--- config.mk ---
export PLATFORM = ihp-sg13g2
export DESIGN_NAME = apb_master_bridge
export DESIGN_NICKNAME = d
export VERILOG_FILES = /design/src/rtl/apb_pkg.sv /design/src/rtl/apb_master_bridge.sv
export SDC_FILE = /design/constraint.sdc
export NUM_CORES = 1
export LEC_CHECK = 0
export BUFFER_PORTS_ARGS = -buffer_cell sg13g2_buf_2
export CAP_MARGIN = 0
export CORE_UTILIZATION = 45
export DETAILED_ROUTE_END_ITERATION = 8
export HOLD_SLACK_MARGIN = 0.06
export PLACE_DENSITY = 0.79
export RECOVER_POWER = 50
export SYNTH_ARGS = -nofsm -noshare
export SYNTH_HDL_FRONTEND = slang
export SYNTH_SLANG_ARGS = --single-unit
--- constraint.sdc ---
create_clock -name apb_pclk -period 1.05 [get_ports apb_pclk]
set_input_delay 0.2625 -clock apb_pclk [delete_from_list [all_inputs] [get_ports apb_pclk]]
set_output_delay 0.2625 -clock apb_pclk [all_outputs]
set_load 0.05 [all_outputs]
--- src/rtl/apb_pkg.sv ---
`default_nettype none
// ------------------------------------------------------------------
// apb_pkg: shared APB state encoding, default widths, request/response bundles
// Revision: 1.0
// ------------------------------------------------------------------
package apb_pkg;

    localparam int unsigned APB_AW = 32;
    localparam int unsigned APB_DW = 32;

    typedef enum logic [1:0] {
        APB_IDLE   = 2'd0,
        APB_SETUP  = 2'd1,
        APB_ACCESS = 2'd2,
        APB_RESP   = 2'd3
    } apb_state_t;

    typedef struct packed {
        logic              write;
        logic [APB_AW-1:0] addr;
        logic [APB_DW-1:0] wdata;
    } apb_req_t;

    typedef struct packed {
        logic [APB_DW-1:0] rdata;
        logic              err;
    } apb_rsp_t;

endpackage
`default_nettype wire

--- src/rtl/apb_master_bridge.sv ---
`default_nettype none
// ------------------------------------------------------------------
// apb_master_bridge: valid/ready request port to APB3 initiator with pready timeout
// Revision: 1.0
// ------------------------------------------------------------------
module apb_master_bridge
    import apb_pkg::*;
#(
    parameter int unsigned TIMEOUT = 16,
    parameter int unsigned AW      = APB_AW,
    parameter int unsigned DW      = APB_DW
) (
    input  logic          apb_pclk,
    input  logic          apb_prstn,
    input  logic          req_valid,
    output logic          req_ready,
    input  logic          req_write,
    input  logic [AW-1:0] req_addr,
    input  logic [DW-1:0] req_wdata,
    output logic          rsp_valid,
    input  logic          rsp_ready,
    output logic [DW-1:0] rsp_rdata,
    output logic          rsp_err,
    output logic          apb_psel,
    output logic          apb_penable,
    output logic          apb_pwrite,
    output logic [AW-1:0] apb_paddr,
    output logic [DW-1:0] apb_pwdata,
    input  logic [DW-1:0] apb_prdata,
    input  logic          apb_pready,
    input  logic          apb_pslverr
);

    // Counter is kept at least one bit wide so TIMEOUT=0 still elaborates.
    localparam int unsigned CW       = (TIMEOUT > 0) ? $clog2(TIMEOUT + 1) : 1;
    localparam logic [CW-1:0] CNT_LAST = CW'(TIMEOUT - 1);
    localparam logic [CW-1:0] CNT_MAX  = '1;

    apb_state_t    state;
    apb_state_t    state_nxt;
    logic [CW-1:0] wait_cnt;
    logic          accept;
    logic          expire;

    always_comb begin
        state_nxt = state;
        accept    = 1'b0;
        expire    = 1'b0;
        case (state)
            APB_IDLE: begin
                accept = req_valid & req_ready;
                if (accept) state_nxt = APB_SETUP;
            end
            APB_SETUP: state_nxt = APB_ACCESS;
            APB_ACCESS: begin
                expire = (TIMEOUT != 0) && !apb_pready && (wait_cnt == CNT_LAST);
                if (apb_pready || expire) state_nxt = APB_RESP;
            end
            APB_RESP: if (rsp_ready) state_nxt = APB_IDLE;
            default: state_nxt = APB_IDLE;
        endcase
    end

    always_ff @(posedge apb_pclk) begin
        if (!apb_prstn) state <= APB_IDLE;
        else            state <= state_nxt;
    end

    always_ff @(posedge apb_pclk) begin
        if (!apb_prstn) begin
            req_ready  <= 1'b0;
            apb_pwrite <= 1'b0;
            apb_paddr  <= '0;
            apb_pwdata <= '0;
            rsp_rdata  <= '0;
            rsp_err    <= 1'b0;
            wait_cnt   <= '0;
        end else begin
            req_ready <= (state_nxt == APB_IDLE);
            if (accept) begin
                apb_pwrite <= req_write;
                apb_paddr  <= req_addr;
                apb_pwdata <= req_write ? req_wdata : '0;
                wait_cnt   <= '0;
            end
            if (state == APB_ACCESS) begin
                if (apb_pready) begin
                    rsp_err   <= apb_pslverr;
                    rsp_rdata <= (!apb_pwrite && !apb_pslverr) ? apb_prdata : '0;
                end else if (expire) begin
                    rsp_err   <= 1'b1;
                    rsp_rdata <= '0;
                end else if (wait_cnt != CNT_MAX) begin
                    wait_cnt <= wait_cnt + CW'(1);
                end
            end
            if ((state == APB_RESP) && rsp_ready) begin
                rsp_err   <= 1'b0;
                rsp_rdata <= '0;
            end
        end
    end

    assign apb_psel    = (state == APB_SETUP) || (state == APB_ACCESS);
    assign apb_penable = (state == APB_ACCESS);
    assign rsp_valid   = (state == APB_RESP);

endmodule
`default_nettype wire

--- ihp-sg13g2_excerpts/config.mk ---
# Excerpt of ihp-sg13g2/config.mk
# The design's config.mk overrides what is set with ?=.
export DONT_USE_CELLS += \
sg13g2_lgcp_1 \
sg13g2_sighold \
sg13g2_slgcp_1 \
sg13g2_dfrbp_2
export IO_PLACER_V ?= Metal2
export IO_PLACER_H ?= Metal3
export MIN_ROUTING_LAYER    ?= Metal2
export MAX_ROUTING_LAYER    ?= Metal5
--- ihp-sg13g2_excerpts/tech.lef ---
# Excerpt of ihp-sg13g2/lef/sg13g2_tech.lef
LAYER Metal1
  TYPE ROUTING ;
  DIRECTION HORIZONTAL ;
  PITCH 0.42 ;
  WIDTH 0.16 ;
END Metal1
LAYER Metal2
  TYPE ROUTING ;
  DIRECTION VERTICAL ;
  PITCH 0.48 ;
  WIDTH 0.20 ;
END Metal2
LAYER Metal3
  TYPE ROUTING ;
  DIRECTION HORIZONTAL ;
  PITCH 0.42 ;
  WIDTH 0.20 ;
END Metal3
LAYER Metal4
  TYPE ROUTING ;
  DIRECTION VERTICAL ;
  PITCH 0.48 ;
  WIDTH 0.20 ;
END Metal4
LAYER Metal5
  TYPE ROUTING ;
  DIRECTION HORIZONTAL ;
  PITCH 0.42 ;
  WIDTH 0.20 ;
END Metal5
# Excerpt of ihp-sg13g2/lef/sg13g2_stdcell.lef
SITE CoreSite
  CLASS CORE ;
  SIZE 0.48 BY 3.78 ;
END CoreSite
--- ihp-sg13g2_excerpts/setRC.tcl ---
# Excerpt of ihp-sg13g2/setRC.tcl
# kohm/um and pF/um, for estimates until the routed wires are extracted.
set_layer_rc -layer Metal2 -resistance 2.53519E-03 -capacitance 1.69121E-04
set_layer_rc -layer Metal3 -resistance 1.54329E-03 -capacitance 1.82832E-04
set_layer_rc -layer Metal4 -resistance 6.31424E-04 -capacitance 1.66454E-04
set_layer_rc -layer Metal5 -resistance 6.84051E-04 -capacitance 8.57431E-05
set_wire_rc -signal -resistance 2.07259E-03 -capacitance 1.73072E-04
set_wire_rc -clock -resistance 2.48603E-03 -capacitance 1.44812E-04
--- ihp-sg13g2_excerpts/cells.lib ---
/* Excerpt of the cell library that the flow read, with its values unchanged. It holds, for a
   selection of cell families, the type with the most total area after synthesis (run 1). It also
   covers part of the worst setup path after synthesis (run 1). Delay tables are given for some arcs
   of that path, cut to the rows and columns near its slews and loads. Other cells, attributes and
   tables are omitted. */
/* ihp-sg13g2/lib/sg13g2_stdcell_typ_1p20V_25C.lib */
library (sg13g2_stdcell_typ_1p20V_25C) {
  delay_model : table_lookup;
  capacitive_load_unit (1,pf);
  leakage_power_unit : "1pW";
  time_unit : "1ns";
  voltage_unit : "1V";
  input_threshold_pct_fall : 50;
  input_threshold_pct_rise : 50;
  nom_temperature : 25;
  nom_voltage : 1.2;
  output_threshold_pct_fall : 50;
  output_threshold_pct_rise : 50;
  slew_lower_threshold_pct_fall : 20;
  slew_lower_threshold_pct_rise : 20;
  slew_upper_threshold_pct_fall : 80;
  slew_upper_threshold_pct_rise : 80;
  operating_conditions (sg13g2_stdcell_typ_1p20V_25C) {
    process : 1;
    temperature : 25;
    voltage : 1.2;
  }
  lu_table_template (TIMING_DELAY_7x7ds1) {
    variable_1 : input_net_transition;
    variable_2 : total_output_net_capacitance;
  }
  cell (sg13g2_and2_1) {
    area : 9.072;
    pin (X) {
      direction : "output";
      function : "(A*B)";
      timing () {
        related_pin : "B";
        timing_sense : positive_unate;
        timing_type : combinational;
        cell_rise (TIMING_DELAY_7x7ds1) {
          index_1 ("0.0186, 0.0966, 0.174, 0.3294, 0.6408");
          index_2 ("0.001, 0.0234");
          values ( \
            "0.0708644, 0.139707", \
            "0.101782, 0.171414", \
            "0.12286, 0.19369", \
            "0.153264, 0.226618", \
            "0.194895, 0.275986" \
          );
        }
      }
    }
    pin (A) {
      direction : "input";
      capacitance : 0.00254256;
    }
    pin (B) {
      direction : "input";
      capacitance : 0.00253612;
    }
  }
  cell (sg13g2_buf_2) {
    area : 9.072;
    pin (X) {
      direction : "output";
      function : "A";
      timing () {
        related_pin : "A";
        timing_sense : positive_unate;
        timing_type : combinational;
        cell_rise (TIMING_DELAY_7x7ds1) {
          index_1 ("0.0186, 0.0966");
          index_2 ("0.001, 0.0468");
          values ( \
            "0.0560683, 0.126202", \
            "0.0935084, 0.164723" \
          );
        }
        cell_fall (TIMING_DELAY_7x7ds1) {
          index_1 ("0.0186, 0.0966");
          index_2 ("0.001, 0.0468, 0.078");
          values ( \
            "0.0610477, 0.122568, 0.157706", \
            "0.0973287, 0.160149, 0.195372" \
          );
        }
      }
    }
    pin (A) {
      direction : "input";
      capacitance : 0.00261926;
    }
  }
  cell (sg13g2_buf_4) {
    area : 14.5152;
    pin (X) {
      direction : "output";
      function : "A";
      timing () {
        related_pin : "A";
        timing_sense : positive_unate;
        timing_type : combinational;
        cell_fall (TIMING_DELAY_7x7ds1) {
          index_1 ("0.0186, 0.0966");
          index_2 ("0.001, 0.0936");
          values ( \
            "0.0624446, 0.126646", \
            "0.0998451, 0.165055" \
          );
        }
      }
    }
    pin (A) {
      direction : "input";
      capacitance : 0.00370215;
    }
  }
  cell (sg13g2_dfrbpq_1) {
    area : 48.9888;
    cell_leakage_power : 510.516;
    pin (Q) {
      direction : "output";
      function : "IQ";
      timing () {
        related_pin : "CLK";
        timing_sense : non_unate;
        timing_type : rising_edge;
        cell_rise (TIMING_DELAY_7x7ds1) {
          index_1 ("0.0186, 0.0966, 0.174");
          index_2 ("0.0234, 0.039, 0.0648, 0.108");
          values ( \
            "0.221556, 0.264872, 0.336742, 0.456284", \
            "0.259702, 0.303134, 0.374646, 0.494267", \
            "0.28525, 0.328671, 0.400172, 0.519756" \
          );
        }
      }
    }
    pin (CLK) {
      direction : "input";
      capacitance : 0.00276968;
    }
    pin (D) {
      direction : "input";
      capacitance : 0.00141962;
    }
    pin (RESET_B) {
      direction : "input";
      capacitance : 0.00508666;
    }
    ff (IQ,IQN) {
      clear : "RESET_B'";
      clocked_on : "CLK";
      next_state : "D";
    }
  }
  cell (sg13g2_nand2_1) {
    area : 7.2576;
    cell_leakage_power : 81.2456;
    pin (Y) {
      direction : "output";
      function : "!(A*B)";
    }
    pin (A) {
      direction : "input";
      capacitance : 0.00288593;
    }
    pin (B) {
      direction : "input";
      capacitance : 0.00297812;
    }
  }
  cell (sg13g2_nand3_1) {
    area : 9.072;
    pin (Y) {
      direction : "output";
      function : "!(A*B*C)";
      timing () {
        related_pin : "C";
        timing_sense : negative_unate;
        timing_type : combinational;
        cell_fall (TIMING_DELAY_7x7ds1) {
          index_1 ("0.0186, 0.0966, 0.174");
          index_2 ("0.001, 0.0234");
          values ( \
            "0.0571511, 0.192513", \
            "0.0828929, 0.223763", \
            "0.099889, 0.250183" \
          );
        }
      }
    }
    pin (A) {
      direction : "input";
      capacitance : 0.00287977;
    }
    pin (B) {
      direction : "input";
      capacitance : 0.00300949;
    }
    pin (C) {
      direction : "input";
      capacitance : 0.00297917;
    }
  }
  cell (sg13g2_o21ai_1) {
    area : 9.072;
    cell_leakage_power : 126.64;
    pin (Y) {
      direction : "output";
      function : "!((A1+A2)*B1)";
      timing () {
        related_pin : "A2";
        timing_sense : negative_unate;
        timing_type : combinational;
        cell_rise (TIMING_DELAY_7x7ds1) {
          index_1 ("0.0186, 0.0966, 0.174");
          index_2 ("0.001, 0.0234, 0.039");
          values ( \
            "0.0584838, 0.216364, 0.323736", \
            "0.0878974, 0.251992, 0.359716", \
            "0.108542, 0.286795, 0.394957" \
          );
        }
      }
    }
    pin (A1) {
      direction : "input";
      capacitance : 0.00337155;
    }
    pin (A2) {
      direction : "input";
      capacitance : 0.0033406;
    }
    pin (B1) {
      direction : "input";
      capacitance : 0.00320963;
    }
  }
}
=== Word level (Yosys, flattened, before mapping) ===
Cells that the tools add are included.
W data, S select, Z words.

* Reduce and logical (&&, ||, !) cells: 13
* Multiplexer cells: 17
* Shift operators: 0
* $mul: 0
* Add/sub/neg operators: 1
* Bitwise operators: 2
* Div/mod/pow operators: 0
* $lt $le $gt $ge: 0
* Equality and inequality tests: 5

{| class="wikitable"
|+ Operators by type and width
! operator !! count
|-
| $mux W32 || 4
|-
| $mux W5 || 5
|-
| $pmux W2 S4 || 1
|-
| $mux W2 || 3
|-
| $add A5 B1 Y5 const B || 1
|-
| $eq A5 B4 Y1 const B || 1
|-
| $ne A5 B5 Y1 const B || 1
|-
| $eq A2 B2 Y1 const B || 2
|-
| $logic_not A2 Y1 || 2
|-
| $mux W1 || 4
|-
| $logic_and A1 B1 Y1 || 3
|-
| $logic_not A1 Y1 || 3
|-
| $eq A2 B1 Y1 const B || 1
|-
| $logic_or A1 B1 Y1 || 2
|-
| $reduce_and A2 Y1 || 1
|-
| $reduce_bool A2 Y1 || 1
|-
| $reduce_or A2 Y1 || 1
|-
| $and A1 B1 Y1 || 1
|-
| $not A1 Y1 || 1
|}

* Output and inout bits: 102
* RAM bits: 0
* Register bits: 106
* ROM bits: 0
* Memories: 0
* Word-level logic and storage cells: 46
* Bits in latches: 0

=== Longest topological paths before layout ===
Gate-level depths: netlist (run 1).

* Depth after elaboration: 7
* Gate-level depth with buffers: 7
* Depth with buffers taken out: 5

=== Worst setup path after synthesis (run 1) ===
OpenSTA, ideal clock, no wires.

* Path kind: flip-flop to flip-flop
* Start point: register req_ready
* End point: register apb_pwdata[10]
* Path slack: -0.071 ns
* Setup time: 0.127 ns
* Arrival time: 0.994 ns
* Required time: 0.923 ns
* Stages on the path, launching flop included: 8
* Path through: dfrbpq_1 and2_1 and2_1 buf_2 nand3_1 buf_2 buf_4 o21ai_1

* Word-level cells in the longest chain between the ends: 2

{| class="wikitable"
|+ RTL lines
! element !! RTL line !! text
|-
| start, declared || apb_master_bridge.sv:16 || <nowiki>output logic req_ready,</nowiki>
|-
| start signal, assigned || apb_master_bridge.sv:79 || <nowiki>req_ready <= (state_nxt == APB_IDLE);</nowiki>
|-
| $and A1 B1 Y1 || apb_master_bridge.sv:51 || <nowiki>accept = req_valid & req_ready;</nowiki>
|-
| $mux W1 || apb_master_bridge.sv:49 || <nowiki>case (state)</nowiki>
|-
| end signal, assigned || apb_master_bridge.sv:83 || <nowiki>apb_pwdata <= req_write ? req_wdata : '0;</nowiki>
|-
| end, declared || apb_master_bridge.sv:28 || <nowiki>output logic [DW-1:0] apb_pwdata,</nowiki>
|}

No other way between the ends.
A chain may end at the register's enable or synchronous reset.

=== Worst setup path after layout (run 1) ===
* Start point: register state[0]
* End point: output apb_psel

* Word-level cells in the longest chain between the ends: 2
* Elaborated cells on any way between the ends: 3

{| class="wikitable"
|+ RTL lines
! element !! RTL line !! text
|-
| start, declared || apb_master_bridge.sv:39 || <nowiki>apb_state_t state;</nowiki>
|-
| start signal, assigned || apb_master_bridge.sv:66 || <nowiki>else state <= state_nxt;</nowiki>
|-
| $eq A2 B1 Y1 or $eq A2 B2 Y1 (tied branches) || apb_master_bridge.sv:104 || <nowiki>assign apb_psel = (state == APB_SETUP) || (state == APB_ACCESS);</nowiki>
|-
| $logic_or A1 B1 Y1 (*) || apb_master_bridge.sv:104 ||
|-
| end, declared || apb_master_bridge.sv:24 || <nowiki>output logic apb_psel,</nowiki>
|}

Every way passes the cells marked *; elsewhere a longest branch is shown, timed or not.

=== Cells and area after synthesis (run 1), for the excerpt's cell types ===
{| class="wikitable"
|+ Cells by type
! library cell !! count !! area of all instances (sq um)
|-
| dfrbpq_1 || 106 || 5192.8
|-
| nand2_1 || 133 || 965.3
|-
| o21ai_1 || 70 || 635.0
|-
| buf_2 || 9 || 81.6
|-
| buf_4 || 3 || 43.5
|-
| and2_1 || 4 || 36.3
|-
| nand3_1 || 4 || 36.3
|-
| other types (21) || 154 || 1435.1
|-
| all cells || 483 || 8426.0
|}

=== Cell delays on the worst setup path before layout (run 1) ===
OpenSTA, ideal clock, no wires.

* Path kind: flip-flop to flip-flop
* Clock arrival at the launching flip-flop: 0.0000 ns

{| class="wikitable"
|+ Arcs
! library cell !! pins !! edges !! slew at the input (ns) !! fanout !! load (pF) !! cell delay (ns)
|-
| dfrbpq_1 || CLK->Q || rise->rise || 0.0000 || 2 || 0.0526 || 0.2936
|-
| and2_1 || B->X || rise->rise || 0.2201 || 4 || 0.0119 || 0.1666
|-
| and2_1 || B->X || rise->rise || 0.0644 || 1 || 0.0027 || 0.0942
|-
| buf_2 || A->X || rise->rise || 0.0273 || 8 || 0.0227 || 0.0936
|-
| nand3_1 || C->Y || rise->fall || 0.0574 || 1 || 0.0026 || 0.0797
|-
| buf_2 || A->X || fall->fall || 0.0489 || 6 || 0.0201 || 0.1010
|-
| buf_4 || A->X || fall->fall || 0.0441 || 10 || 0.0315 || 0.0960
|-
| o21ai_1 || A2->Y || fall->rise || 0.0393 || 1 || 0.0014 || 0.0692
|}

* Arrival time: 0.9938 ns
* Required time: 0.9231 ns
* Path slack: -0.0707 ns

==> qor.yml, run 1 <==
status:
  status: "finished with violations"
  violations: "max-fanout violations, negative setup slack"
cts:
  cts_buffer_depth: 2
  cts.sinks: 106
  clk_latency_ns: 0.34
  path_clk_slew_ns: 0.04
  cts_tree: "done"
  cts_made_buffers: 17
  cts.htree.levels: 4
  cts_root_buf: "buf_4"
route:
  via_per_inst: 4.980
  drt-initial-drc-count: 193
  vias: 4437
  drtAntennaViolNets: 0
  wl_per_cell_microns: 22.98
  drt_pre_antenna_iters: 4
  routed_wl_microns: 20480
  drcViolationCount: 0
synth:
  syn_inst: 483
  syn_avg_cell_area_sq_um: 17.45
  syn_area_sq_um: 8426
  ys_ff_latch: 106
  ys_types: 28
  yosys_warnings: 1
  ys.flop_type: "dfrbpq_1"
  ys_seq_area_frac: 0.6163
min_path:
  min_path_cells: 3
  min_to: "apb_paddr[2]$_SDFFE_PN0P_"
  hp-class: "input port to flop"
  min_from: "req_addr[2]"
timing:
  drv_slew: 0
  hold_viol: 0
  fin_skew_ns: 0.003774
  max-slew-margin-rel: 0.9248
  rsz0062_at_grt: "true"
  period_needed_ns: 1.138
  max_freq_mhz: 878.8
  setup_viol: 14
  finalCritPeriodShare: 1.084
  setup_ws_ns: -0.08794
  tightest_slew_ns: 0.1886
  drv_fanout: 1
setup_path:
  arrival_ns: 0.88
  rr_worst_depth: 11
  path_max_fanout: 5
  timing.rr.end: "req_ready$_SDFF_PN0_"
  cp.required_ns: 0.79
  worst-r2r-setup-slack_ns: -0.04
  startpoint_type: "flop"
  endpoint_kind: "output pin"
  path_class: "flop to output pin"
  r2r_start: "state[1]$_SDFF_PN0_"
floorplanning:
  die_height_microns: 171.8
  ios: 205
  core_sq_um: 18040
  std_cell_rows: 35
  tap-cell-count: 0
  fp.dieW_microns: 171.8
  start_util: 0.4672
  die_area_sq_um: 29530
flow_run:
  maxCapViolCount: 0
grt:
  track_usage: 0.09239
  grt_max_degree: 17
  grt_pass1_wl_microns: 31050
  grt_pass1_vias: 4733
  antenna_found_initial: 0
  gr-total-overflow: 0
placement:
  dpl.hpwl_microns: 16960
  placed_area_sq_um: 11560
  dp_slack_ns: -0.09897
  port_buffers: 204
  place.gp.congestion: 0.5979
pwr:
  p_per_area_nw_per_um2: 720.2
  leakage_nw: 426.3
  irDropWorstVdd_uv: 14040
finish:
  regArea_sq_um: 5198
  fin_area_sq_um: 12470
  antenna_cells: 0
  area_delta_synth_final_pct: 47.98
  fillers: 903
  drive_gt1_frac: 0.3457
  fin_nets: 981
  multi_input_area_sq_um: 2702
metal layers:
layer	routed length (microns)	global-route usage	up-vias
Metal5	0	0	-
Metal4	448	0	0
Metal1	-	-	2385
Metal2	11190	0.2364	1965
Metal3	8838	0.1430	87
power by group:
part	internal [W]	switching [W]	total [W]
sequential	0.00564	0.0000467	0.00569
combinational	0.000427	0.000623	0.00105
clock	0.00126	0.000981	0.00224
registers in the layout (all words and copies together), names as in the netlist:
register / cells
rsp_rdata: 32
req_ready: 1
apb_pwrite: 1
state: 2
rsp_err: 1
wait_cnt: 5
apb_paddr: 32
apb_pwdata: 32
cells in the mapped netlist (4+ instances only):
library cell  instances  share of area
a21oi_1              35          0.038
nand4_1              32          0.041
nand3_1               4         0.0043
buf_8                 7          0.020
nand2_1             133           0.11
dfrbpq_1            106           0.62
buf_2                 9         0.0097
nor2_1                6         0.0052
buf_1                17          0.015
o21ai_1              70          0.075
inv_1                36          0.023
and2_1                4         0.0043
cells by family (layout without fill, tap and decap cells):
logic type	Yosys count	in the layout	synth area share
simple gates	192	192	0.1873
compound gates	110	110	0.1206
flops	106	106	0.6163
buf+inv	73	376	0.07321
other cells	1	106	0.0008613
xor+xnor	1	1	0.001723
cell usage in the layout, fill, tap and decap left out, drive strengths merged:
cell type / synthesis / routed
nor2: 7 / 7
xor2: 1 / 1
nor4: 1 / 1
buf: 36 / 333
a21oi: 35 / 35
a221oi: 2 / 2
nor2b: 1 / 1
and2: 4 / 4
nand4: 32 / 32
a21o: 1 / 1
tiehi: 1 / 106
and3: 2 / 2
dfrbpq: 106 / 106
nand3: 4 / 4
nor3: 3 / 3
a22oi: 2 / 2
o21ai: 70 / 70
inv: 37 / 43
nand3b: 1 / 1
nand2b: 3 / 3
and4: 1 / 1
nand2: 133 / 133
critical path, cell delays in order (launching register included):
cell and delay, ns:
dfrbpq_2 0.21, xor2_1 0.13, buf_2 0.11, buf_8 0.09
cell type report:
class | count | area share
Sequential cell | 106 | 0.4169
Timing Repair Buffer | 307 | 0.2488
Multi-Input combinational cell | 303 | 0.2167
Tie cell | 106 | 0.06170
Clock buffer | 26 | 0.03667
Inverter | 37 | 0.01659
Clock inverter | 6 | 0.002619
how the worst max path moves through the flow:
stage,to,cells past startpoint,startpoint
2_1_floorplan,rsp_rdata[23]$_SDFFE_PP0P_,5,rsp_ready
3_3_place_gp,rsp_rdata[4]$_SDFFE_PP0P_,7,rsp_ready
3_5_place_dp,rsp_rdata[9]$_SDFFE_PP0P_,7,rsp_ready
4_1_cts,apb_psel,2,state[0]$_SDFF_PN0_
5_1_grt,apb_psel,3,state[0]$_SDFF_PN0_
6_report,apb_psel,3,state[0]$_SDFF_PN0_
timing repair:
item,4_1_cts,5_1_grt
endpoints found under the hold margin,0,0
pin swaps,6,6
setup buffers,14,7
setup endpoints to repair,36,100
hold buffers,0,0
resized for setup,20,35
per-stage QoR:
step | power (W) | TNS, ns | hold WS, ns | utilization | cells
after floorplan | 0.006255 | -0.2706 | 0.2626 | - | 588
after global placement | 0.006667 | -3.288 | 0.2719 | 0.6407 | 838
after detailed placement | 0.006689 | -4.437 | 0.2774 | 0.6407 | 838
after CTS | 0.008972 | -0.2623 | 0.08000 | 0.6795 | 884
after global routing | 0.009280 | -5.339 | 0.07177 | 0.6913 | 891
final | 0.008980 | -0.3215 | 0.09288 | 0.6913 | 891
(Power assumes the default switching activity.)
==> inputs of run 2 (changes only) <==
--- a/config.mk
+++ b/config.mk
@@ -12,6 +12,7 @@
 export HOLD_SLACK_MARGIN = 0.06
 export PLACE_DENSITY = 0.79
 export RECOVER_POWER = 50
+export SETUP_SLACK_MARGIN = 0.1
 export SYNTH_ARGS = -nofsm -noshare
 export SYNTH_HDL_FRONTEND = slang
 export SYNTH_SLANG_ARGS = --single-unit
==> constraint.sdc (replaced) <==
create_clock -name apb_pclk -period 1.04 [get_ports apb_pclk]
set_input_delay 0.26 -clock apb_pclk [delete_from_list [all_inputs] [get_ports apb_pclk]]
set_output_delay 0.26 -clock apb_pclk [all_outputs]
set_load 0.05 [all_outputs]
==> run 2 against run 1 <==
  * The flow still finishes with violations (max-fanout violations, negative setup slack)
  * Via count up 24%
  * Sequential power up 2%
  * Final cell count grew 10%
  * Register-to-register slack worse by 0.20 ns
  * Clock-buffer cell count is the same
  * Clock power grew 5%
  * Flip-flop and latch count did not move
  * Combinational power rose by 60%
  * Largest cell class is now buffers
==> qor.yml, run 2 (synthesis results as in run 1) <==
setup_path:
  cp.required_ns: 1.24
  path_class: "flop to flop"
  timing.rr.end: "wait_cnt[1]$_SDFF_PN0_"
  rr_worst_depth: 7
  endpoint: "wait_cnt[1]$_SDFF_PN0_"
  r2r_start: "state[1]$_SDFF_PN0_"
  arrival_ns: 1.48
  startpoint_type: "flop"
  path_max_fanout: 4
  crit_start: "state[1]$_SDFF_PN0_"
  worst-r2r-setup-slack_ns: -0.24
  endpoint_kind: "flop"
cts:
  cts_root_buf: "buf_4"
  clk_latency_ns: 0.34
  cts.sinks: 106
  cts.htree.levels: 4
  cts_tree: "done"
  cts_buffer_depth: 2
  path_clk_slew_ns: 0.04
  cts_made_buffers: 17
finish:
  fillers: 480
  top_regs: "apb_paddr (32), apb_pwdata (32), rsp_rdata (32)"
  drive_gt1_frac: 0.5276
  regArea_sq_um: 5372
  antenna_cells: 0
  final_cells: 980
  fin_nets: 1070
  fin_area_sq_um: 15890
  layout_commonest_cell: "buf_8"
  final_cell_mix: "buf_8, buf_1, buf_2"
  multi_input_area_sq_um: 3108
  area_delta_synth_final_pct: 88.61
grt:
  gr-total-overflow: 0
  grt_pass1_vias: 4991
  grt_pass1_wl_microns: 35120
  use_metal2: 0.2825
  grt_max_degree: 17
  busiest_layer: "Metal2"
  track_usage: 0.1054
  grt_use_metal4: 0.006771
  grt_use_metal3: 0.1479
  antenna_found_initial: 0
placement:
  port_buffers: 204
  dpl.hpwl_microns: 16910
  place_inst: 844
  dp_slack_ns: -0.1454
  placed_area_sq_um: 11690
  place.gp.congestion: 0.5758
status:
  violations: "max-fanout violations, negative setup slack"
  status: "finished with violations"
timing:
  max_freq_mhz: 780.9
  hold_viol: 0
  rsz0062_at_grt: "true"
  finalCritPeriodShare: 1.231
  tightest_slew_ns: 0.2536
  fin_worst_hold_slack_ns: 0.09280
  setup_viol: 105
  drv_slew: 0
  setup_ws_ns: -0.2405
  drv_fanout: 1
  max-slew-margin-rel: 0.8989
  period_needed_ns: 1.281
  fin_skew_ns: 0.008438
min_path:
  hp-class: "input port to flop"
  min_from: "req_addr[22]"
route:
  metal3WireLength_microns: 10690
  drt_pre_antenna_iters: 4
  drtAntennaViolNets: 0
  metal2_length_microns: 17160
  via_per_inst: 5.628
  vias: 5515
  routed_wl_microns: 30270
  drt-initial-drc-count: 412
  drcViolationCount: 0
  dr_wl_metal4_microns: 2425
  wl_per_cell_microns: 30.88
floorplanning:
  core_sq_um: 18040
  fp.dieW_microns: 171.8
  ios: 205
  die_area_sq_um: 29530
  std_cell_rows: 35
  die_height_microns: 171.8
  start_util: 0.4672
  tap-cell-count: 0
pwr:
  leakage_nw: 352.1
  irDropWorstVdd_uv: 9094
  finalPower_w: 0.009870
  p_per_area_nw_per_um2: 621.0
flow_run:
  maxCapViolCount: 0
-- run 2: metrics by stage --
stage	TNS [ns]	utilization
2_1_floorplan	-0.6826	-
3_3_place_gp	-5.249	0.6481
4_1_cts	-0.8229	0.7758
3_5_place_dp	-8.525	0.6481
6_report	-8.471	0.8812
5_1_grt	-13.59	0.8812
-- run 2: final cells by class --
type | instances | share of cell area
multi-input combinational | 303 | 0.1956
inverter | 37 | 0.01279
timing repair buffer | 396 | 0.3744
clock inverter | 6 | 0.002055
clock buffer | 26 | 0.02877
tie | 106 | 0.04841
sequential | 106 | 0.3381
-- run 2: worst min path at each step --
stage | endpoint | slack [ns] | depth (start not counted)
after floorplan | wait_cnt[4]$_SDFF_PN0_ | 0.26 | 2
after global placement | apb_pwdata[25]$_SDFFE_PN0P_ | 0.27 | 2
after detailed placement | apb_pwdata[27]$_SDFFE_PN0P_ | 0.27 | 2
after CTS | apb_pwdata[12]$_SDFFE_PN0P_ | 0.08 | 3
after global routing | apb_paddr[31]$_SDFFE_PN0P_ | 0.05 | 3
final | apb_paddr[22]$_SDFFE_PN0P_ | 0.09 | 3
-- run 2: what timing repair did --
action                     CTS  global route
hold endpoints to repair     0             5
pin swaps                   20            73
setup endpoints to repair  196           205
gates resized for setup    227           273
hold buffers                 0             5
setup buffers               47            52
-- run 2: worst max-delay path: stages (launching register included) --
cell and delay, ns:
dfrbpq_2 0.22, buf_8 0.09, nor2_2 0.09, buf_1 0.12, buf_2 0.10, nand3_1 0.17
a22oi_1 0.22, o21ai_1 0.14
-- run 2: report_power, final --
part,internal (W),switching [W]
Clock,0.00128,0.00109
Sequential,0.00573,0.0000934
Combinational,0.000866,0.000815
Total,0.00787,0.00199
-- run 2: metal layers --
layer / vias up / share of wire
Metal1: 2570 / -
Metal2: 2656 / 0.57
Metal3: 289 / 0.35
Metal4: 0 / 0.080
Metal5: - / 0
==> inputs of run 3 (changes only) <==
--- a/config.mk
+++ b/config.mk
@@ -5,9 +5,10 @@
 export SDC_FILE = /design/constraint.sdc
 export NUM_CORES = 1
 export LEC_CHECK = 0
-export BUFFER_PORTS_ARGS = -buffer_cell sg13g2_buf_2
+export BUFFER_PORTS_ARGS = -buffer_cell sg13g2_buf_1
 export CAP_MARGIN = 0
 export CORE_UTILIZATION = 45
+export CTS_CLUSTER_DIAMETER = 200
 export DETAILED_ROUTE_END_ITERATION = 8
 export HOLD_SLACK_MARGIN = 0.06
 export PLACE_DENSITY = 0.79
==> run 3 against run 2 <==
  * Register-to-register slack gained 0.14 ns
  * Final cell count shrank 6.9%
  * Clock skew about the same
  * Clock power about the same
  * Setup slack gained 0.10 ns
  * The run still ends with max-fanout violations, negative setup slack unresolved
  * Critical endpoint is now rsp_valid
  * Utilization down 3.3 points
==> qor.yml, run 3 (synthesis results as in run 1) <==
setup_path:
  worst-r2r-setup-slack_ns: -0.10
  slowest_stage: "dfrbpq_2"
  arrival_ns: 0.92
  cp.required_ns: 0.78
  rr_worst_depth: 7
  crit_path_frequent_cell: "buf_8"
  r2r_start: "state[1]$_SDFF_PN0_"
  path_max_fanout: 4
  cpPeakStageDelay_ns: 0.21
  startpoint_type: "flop"
  path_class: "flop to output pin"
  worstPathCellList: "buf_8, buf_1, and2_2, buf_8"
  endpoint_kind: "output pin"
  timing.rr.end: "apb_pwdata[11]$_SDFFE_PN0P_"
  crit_family: "buffers and inverters"
  crit_start: "state[1]$_SDFF_PN0_"
  worst-path-buf-inv: 3
finish:
  fillers: 549
  drive_gt1_frac: 0.4375
  antenna_cells: 0
  final_cells: 912
  area_delta_synth_final_pct: 81.52
  final_cell_mix: "buf_1, buf_8, tiehi"
  fin_nets: 1002
  top_regs: "apb_paddr (32), apb_pwdata (32), rsp_rdata (32)"
  layout_commonest_cell: "buf_1"
cts:
  cts_made_buffers: 17
  path_clk_slew_ns: 0.04
  cts_root_buf: "buf_4"
  clk_latency_ns: 0.34
  cts_buffer_depth: 2
  cts.sinks: 106
  cts_hold_buf: 0
  cts_tree: "done"
  cts.htree.levels: 4
status:
  status: "finished with violations"
  violations: "max-fanout violations, negative setup slack"
pwr:
  p_per_area_nw_per_um2: 641.1
  irDropWorstVdd_uv: 13610
  finalPower_w: 0.009805
  leakage_nw: 373.4
timing:
  tightest_slew_ns: 0.2518
  setup_ws_ns: -0.1409
  drv_fanout: 1
  max-slew-margin-rel: 0.8996
  fin_skew_ns: 0.008185
  rsz0062_at_grt: "true"
  hold_viol: 0
  fin_worst_hold_slack_ns: 0.08958
  max_freq_mhz: 846.8
  drv_slew: 0
  tns_ns: -4.377
  finalCritPeriodShare: 1.135
  setup_viol: 100
  period_needed_ns: 1.181
min_path:
  hp-class: "input port to flop"
  min_to: "apb_paddr[27]$_SDFFE_PN0P_"
  min_from: "req_addr[27]"
  min_path_cells: 3
floorplanning:
  die_height_microns: 171.8
  core_sq_um: 18040
  ios: 205
  std_cell_rows: 35
  tap-cell-count: 0
  start_util: 0.4672
  die_area_sq_um: 29530
  fp.dieW_microns: 171.8
route:
  vias: 5163
  drt-initial-drc-count: 460
  drt_pre_antenna_iters: 5
  via_per_inst: 5.661
  wl_per_cell_microns: 30.37
  routed_wl_microns: 27700
  drtAntennaViolNets: 0
  drcViolationCount: 0
placement:
  place_inst: 844
  place.gp.congestion: 0.5788
  dp_slack_ns: -0.1834
  port_buffers: 204
  dpl.hpwl_microns: 16610
grt:
  gr-total-overflow: 0
  grt_pass1_wl_microns: 33500
  grt_pass1_vias: 4739
  grt_max_degree: 17
  track_usage: 0.1004
  antenna_found_initial: 0
flow_run:
  maxCapViolCount: 0
run 3: report_power, final:
part           internal [W]  switching (W)
clock network       0.00128        0.00111
registers           0.00573      0.0000904
logic              0.000819       0.000780
total               0.00783        0.00198
run 3: what timing repair did:
item                                   in CTS  in global routing
resized for setup                         304                287
setup buffers                              15                 21
pin swaps                                  51                 65
setup endpoints to repair                 191                203
endpoints found under the hold margin       0                  0
run 3: layout make-up:
cell class	count	area [sq um]	area share
multi-input combinational	303	3059	0.2000
timing repair buffer	328	5412	0.3539
clock inverter	6	32.66	0.002135
sequential	106	5362	0.3505
inverter	37	203.2	0.01329
clock buffer	26	457.2	0.02989
tie	106	769.3	0.05030
run 3: worst register-to-register path: stages (launching register included):
cell      delay (ns)
dfrbpq_2        0.21
buf_1           0.09
nor2_2          0.10
and2_2          0.13
nand3_1         0.11
buf_8           0.13
buf_8           0.09
o21ai_1         0.13
run 3: per-stage QoR:
stage | util | area, sq um
3_5_place_dp | 0.6272 | 11310
3_3_place_gp | 0.6264 | 11300
5_1_grt | 0.8481 | 15300
4_1_cts | 0.7424 | 13390
6_report | 0.8481 | 15300
2_1_floorplan | - | 9250
run 3: worst max path at each step:
stage                            endpoint  cells after the start
6_report                        rsp_valid                      4
5_1_grt                         rsp_valid                      4
4_1_cts                          apb_psel                      3
3_5_place_dp   apb_paddr[10]$_SDFFE_PN0P_                      8
3_3_place_gp    rsp_rdata[4]$_SDFFE_PP0P_                      7
2_1_floorplan  rsp_rdata[23]$_SDFFE_PP0P_                      5
run 3: per-layer routing:
metal   part of all wire  up-vias  track usage  wire [microns]
Metal5          0.000036        -            0               1
Metal4             0.070        2     0.001385            1939
Metal2              0.57     2462       0.2716           15810
Metal3              0.36      264       0.1426            9943
Metal1                 -     2435            -               -
